--- config.mk ---
export PLATFORM = asap7
export DESIGN_NAME = spectrum_peak_hold
export DESIGN_NICKNAME = d
export VERILOG_FILES = /design/src/rtl/visu_pkg.sv /design/src/rtl/bin_peak_cell.sv /design/src/rtl/spectrum_peak_hold.sv
export SDC_FILE = /design/constraint.sdc
export NUM_CORES = 2
export LEC_CHECK = 0
export ABC_AREA = 1
export BUFFER_PORTS_ARGS = -buffer_cell BUFx2_ASAP7_75t_R
export CAP_MARGIN = 5
export CORE_MARGIN = 3
export CORE_UTILIZATION = 50
export CORNER = BC
export DETAILED_ROUTE_END_ITERATION = 7
export PLACE_DENSITY = 0.69
export SLEW_MARGIN = 0
export SYNTH_ARGS = -nofsm -noshare
export SYNTH_HDL_FRONTEND = slang
export SYNTH_SLANG_ARGS = --single-unit
--- constraint.sdc ---
# times in ps, capacitances in fF
create_clock -name i_clk -period 665 [get_ports i_clk]
set_input_delay 133 -clock i_clk [delete_from_list [all_inputs] [get_ports i_clk]]
set_output_delay 133 -clock i_clk [all_outputs]
set_load 2 [all_outputs]
--- src/rtl/visu_pkg.sv ---
// Shared types and sizes for the spectrum visualiser datapath.
package visu_pkg;

  localparam int NUM_BINS = 16;
  localparam int DATA_W   = 16;

  typedef enum logic [1:0] {
    ST_IDLE,
    ST_COLLECT,
    ST_UPDATE,
    ST_DONE
  } peak_state_e;

  typedef logic [NUM_BINS-1:0][DATA_W-1:0] bin_array_t;

endpackage

--- src/rtl/bin_peak_cell.sv ---
// One bin of the peak-hold datapath: abs with saturation, geometric decay, max.
module bin_peak_cell #(
  parameter int DATA_W      = 16,
  parameter int DECAY_SHIFT = 3
) (
  input  logic [DATA_W-1:0] i_data,
  input  logic [DATA_W-1:0] i_held,
  input  logic              i_hold_en,
  input  logic              i_tick,
  output logic [DATA_W-1:0] o_held
);

  localparam logic [DATA_W-1:0] MOST_NEG = {1'b1, {(DATA_W-1){1'b0}}};
  localparam logic [DATA_W-1:0] MOST_POS = {1'b0, {(DATA_W-1){1'b1}}};

  logic [DATA_W-1:0] mag;
  logic [DATA_W-1:0] dec;
  logic [DATA_W-1:0] decayed;
  logic [DATA_W-1:0] base;

  // Magnitude, decay step (floored at 1) and the resulting held value.
  always_comb begin
    mag     = i_data;
    dec     = i_held >> DECAY_SHIFT;
    decayed = '0;
    base    = i_held;
    o_held  = '0;

    if (i_data[DATA_W-1]) begin
      mag = (i_data == MOST_NEG) ? MOST_POS : (~i_data + DATA_W'(1));
    end

    if (dec == '0) begin
      dec = DATA_W'(1);
    end
    if (i_held > dec) begin
      decayed = i_held - dec;
    end
    if (i_tick) begin
      base = decayed;
    end

    if (i_hold_en) begin
      o_held = (mag > base) ? mag : base;
    end else begin
      o_held = mag;
    end
  end

endmodule

--- src/rtl/spectrum_peak_hold.sv ---
// Collects a serial frame of signed FFT bins, applies per-bin peak-hold with
// periodic decay and presents the frame in parallel with a done pulse.
module spectrum_peak_hold #(
  parameter int NUM_BINS     = visu_pkg::NUM_BINS,
  parameter int DATA_W       = visu_pkg::DATA_W,
  parameter int DECAY_SHIFT  = 3,
  parameter int DECAY_PERIOD = 4
) (
  input  logic                             i_clk,
  input  logic                             i_rst,
  input  logic                             i_bin_valid,
  input  logic                             i_bin_sop,
  input  logic [DATA_W-1:0]                i_bin_data,
  output logic                             o_bin_ready,
  input  logic                             i_hold_en,
  output logic [NUM_BINS-1:0][DATA_W-1:0]  o_fft_data,
  output logic                             o_fft_done
);

  import visu_pkg::*;

  localparam int IDX_W = $clog2(NUM_BINS);
  localparam int CNT_W = (DECAY_PERIOD > 1) ? $clog2(DECAY_PERIOD) : 1;
  localparam logic [IDX_W-1:0] LAST_IDX  = IDX_W'(NUM_BINS - 1);
  localparam logic [CNT_W-1:0] LAST_FRM  = CNT_W'(DECAY_PERIOD - 1);

  peak_state_e                       state;
  logic [IDX_W-1:0]                  idx;
  logic [CNT_W-1:0]                  frame_cnt;
  logic [NUM_BINS-1:0][DATA_W-1:0]   staging;
  logic [NUM_BINS-1:0][DATA_W-1:0]   next_held;
  logic                              tick;
  logic                              accept;

  // Decay tick for the frame currently being updated.
  always_comb begin
    tick   = (frame_cnt == LAST_FRM);
    accept = i_bin_valid && o_bin_ready;
  end

  for (genvar g = 0; g < NUM_BINS; g++) begin : g_cell
    bin_peak_cell #(
      .DATA_W      (DATA_W),
      .DECAY_SHIFT (DECAY_SHIFT)
    ) u_cell (
      .i_data    (staging[g]),
      .i_held    (o_fft_data[g]),
      .i_hold_en (i_hold_en),
      .i_tick    (tick),
      .o_held    (next_held[g])
    );
  end

  // Frame FSM: collect bins, update all held values at once, pulse done.
  always_ff @(posedge i_clk) begin
    if (i_rst) begin
      state       <= ST_IDLE;
      idx         <= '0;
      frame_cnt   <= '0;
      staging     <= '0;
      o_fft_data  <= '0;
      o_fft_done  <= 1'b0;
      o_bin_ready <= 1'b1;
    end else begin
      o_fft_done <= 1'b0;
      case (state)
        ST_IDLE: begin
          if (accept && i_bin_sop) begin
            staging[0] <= i_bin_data;
            idx        <= IDX_W'(1);
            state      <= ST_COLLECT;
          end
        end
        ST_COLLECT: begin
          if (accept) begin
            if (i_bin_sop) begin
              staging[0] <= i_bin_data;
              idx        <= IDX_W'(1);
            end else begin
              staging[idx] <= i_bin_data;
              if (idx == LAST_IDX) begin
                idx         <= '0;
                state       <= ST_UPDATE;
                o_bin_ready <= 1'b0;
              end else begin
                idx <= idx + IDX_W'(1);
              end
            end
          end
        end
        ST_UPDATE: begin
          o_fft_data <= next_held;
          state      <= ST_DONE;
        end
        ST_DONE: begin
          o_fft_done  <= 1'b1;
          o_bin_ready <= 1'b1;
          frame_cnt   <= (frame_cnt == LAST_FRM) ? '0 : frame_cnt + CNT_W'(1);
          state       <= ST_IDLE;
        end
        default: begin
          state       <= ST_IDLE;
          o_bin_ready <= 1'b1;
        end
      endcase
    end
  end

endmodule

==> run_results.csv <==
group,metric,value,unit
outcome,status,"finished, violations left",
outcome,violations,"max-slew violations",
finish,finish.utilization,0.515,
finish,final_nets,8405,
floorplanning,core_area,1860,um2
logic_synthesis,synth.cell_area,940,um2
logic_synthesis,yosysUniqueCellTypes,59,
logic_synthesis,ys_top_cells_by_area,"DFFHQNx1, AOI21x1, NAND2x1",
placement,pre_cts_slack,114,ps
timing,fin_ws,99.6,ps
grt,grt_overflow,0,
floorplanning,start_util,0.505,
logic_synthesis,async_reset_ff_frac,0,
clock_network,clock_latency,72,ps
logic_synthesis,netlist.area_leader.share,0.162,
timing,finClkSkew,7.28,ps
timing,setup_violations,0,
clock_network,clock_sinks,522,
logic_synthesis,synth_nets,8523,
routing,drt-initial-drc-count,1132,
pwr,power_density,2860,nW/um2
floorplanning,die_y,49.4,um
clock_network,cts_buffers,34,
clock_network,clk_pin_slew,17,ps
timing,rsz0062_at_grt,"no",
routing,antenna_left,0,
placement,hpwl,16600,um
timing,finalCritPeriodShare,0.850,
logic_synthesis,yosysTopAreaCell,"DFFHQNx1",
finish,layout_commonest_cell,"INVx1",
routing,vias_per_cell,7.83,
pwr,leakage,715,nW
logic_synthesis,seq_area_frac_synth,0.162,
grt,track_usage,0.104,
routing,post-route-drc-count,0,
routing,via_count,68800,
run,maxCapViolCount,0,
timing,slew_viol_final,46,
logic_synthesis,syn_inst,8486,
critical_path,crit_type,"flip-flop to flip-flop",
grt,grt_pass1_vias,62800,
critical_path,required,718,ps
timing,fin_setup_tns,0,ps
clock_network,cts_buffer_depth,3,
floorplanning,die-area,2440,um2
logic_synthesis,synth-seq-cells,522,
grt,grt_first_pass_wirelength,33700,um
clock_network,cts_hold_buf,0,
pwr,ir_worst_vdd,2.58,mV
timing,period_minus_slack,565,ps
clock_network,post_cts_resized,0,
finish,area_growth,1.80,%
routing,wl_per_cell,2.49,um
floorplanning,io_pins,279,
timing,fmax,1770,MHz
critical_path,end_kind,"flip-flop",
clock_network,cts_setup_buffers,0,
routing,firstDrtPassIters,5,
worst_hold_path,min_path_type,"flip-flop to flip-flop",
finish,antenna_cells,0,
placement,portBuffers,278,
timing,final_hold_viol_count,0,
clock_network,tritoncts,"done",
grt,grt_max_degree,94,
logic_synthesis,synth_flop_cell,"DFFHQNx1",
logic_synthesis,yosys_warnings,1,
timing,worst_slew_pin_slew,348,ps
critical_path,critPathLaunchType,"flip-flop",
routing,routed_wl,21900,um
logic_synthesis,postSynthAreaPerCell,0.111,um2
critical_path,critPathArrivalTime,619,ps
finish,mostFrequentLayoutCells,"INVx1, NAND2x1, AOI21x1",
clock_network,h-tree-depth,2,
floorplanning,die-width,49.4,um
finish,drive_above_1_share,0.239,
timing,maxSlewHeadroom,-0.0884,
clock_network,root_buffer,"BUFx16f",
floorplanning,rows,159,
critical_path,cp_max_fo,15,
placement,place_congestion,0.590,
layer usage:
layer,vias to the layer above,routed length (um),track usage,part of all wire
M7,-,0,0,0
M6,0,0,0,0
M4,298,1840,0.0192,0.084
M1,27200,-,-,-
M3,3113,11200,0.225,0.51
M5,0,417,0.0133,0.019
M2,38200,8490,0.244,0.39
path summary, 6_finish.rpt:
path	start	end	slack, ps	cells past startpoint
hold reg to reg	o_bin_ready$_SDFFE_PP1P_	o_bin_ready$_SDFFE_PP1P_	35	1
setup reg to reg	o_fft_data[170]$_SDFFE_PP0P_	o_fft_data[171]$_SDFFE_PP0P_	100	25
hold / removal	o_bin_ready$_SDFFE_PP1P_	o_bin_ready$_SDFFE_PP1P_	35	1
setup / recovery	o_fft_data[170]$_SDFFE_PP0P_	o_fft_data[171]$_SDFFE_PP0P_	100	25
synthesized netlist by cell type, drive strengths merged (45+ instances only):
cell type  instances
NOR3             252
NAND3            105
BUF              495
DFFHQN           522
OA21              76
OA211            260
AND2             350
OAI21            610
OR2               45
AND3             157
AND4              52
XNOR2            243
NAND2           1055
MAJ               60
AO21             586
AOI22             57
XOR2             405
INV             1230
AOI21            959
NOR2             880
state kept, by name (all words and copies together), names as in the netlist:
name         cells
idx              4
o_fft_data     256
o_fft_done       1
staging        256
state            2
o_bin_ready      1
frame_cnt        2
per-stage QoR:
stage	area (um2)	power (mW)	instances	hold slack, ps
5_1_grt	957	2.79	8790	36.5
4_1_cts	956	2.74	8789	35.8
2_1_floorplan	940	1.44	8486	34.2
6_report	957	2.74	8790	35.4
3_3_place_gp	934	1.46	8715	35.3
3_5_place_dp	937	1.46	8729	35.4
final cells by class:
type / instances / area [um2]
Sequential cell: 522 / 152
Clock buffer: 50 / 18.1
Clock inverter: 10 / 1.05
Timing Repair Buffer: 341 / 29.1
Inverter: 1230 / 56.0
Tap cell: 398 / 11.6
Multi-Input combinational cell: 6239 / 689
Fill cell: 9888 / 903
critical path, cell delays in order, from the launching register on:
cell      delay, ps
DFFHQNx1         55
INVx1            28
NOR3x1           20
NAND3x1          19
AOI21x1          14
FAx1             27
AND2x2           21
OA21x2           19
NAND2x1           8
NAND2x1          18
OAI21x1          17
AOI21x1          55
NAND2x1          16
NAND2x1          19
INVx1            15
NAND2x1          12
AOI21x1          12
INVx1            14
NOR2x1           13
NAND3x1          13
NOR3x1           16
INVx1            12
OAI21x1          48
AOI21x1          21
OAI21x1          10
AOI21x1          13
cell families after synthesis:
group	share of synthesized area
buf+inv	0.105
compound gates	0.306
fa+ha+maj	0.0119
simple gates	0.304
flops	0.162
xor+xnor	0.111
power breakdown:
group	total [mW]	switching [mW]	internal [mW]
combinational	0.225	0.163	0.0613
clock	1.32	0.496	0.821
sequential	1.20	0.00895	1.19
(Power assumes the default switching activity.)
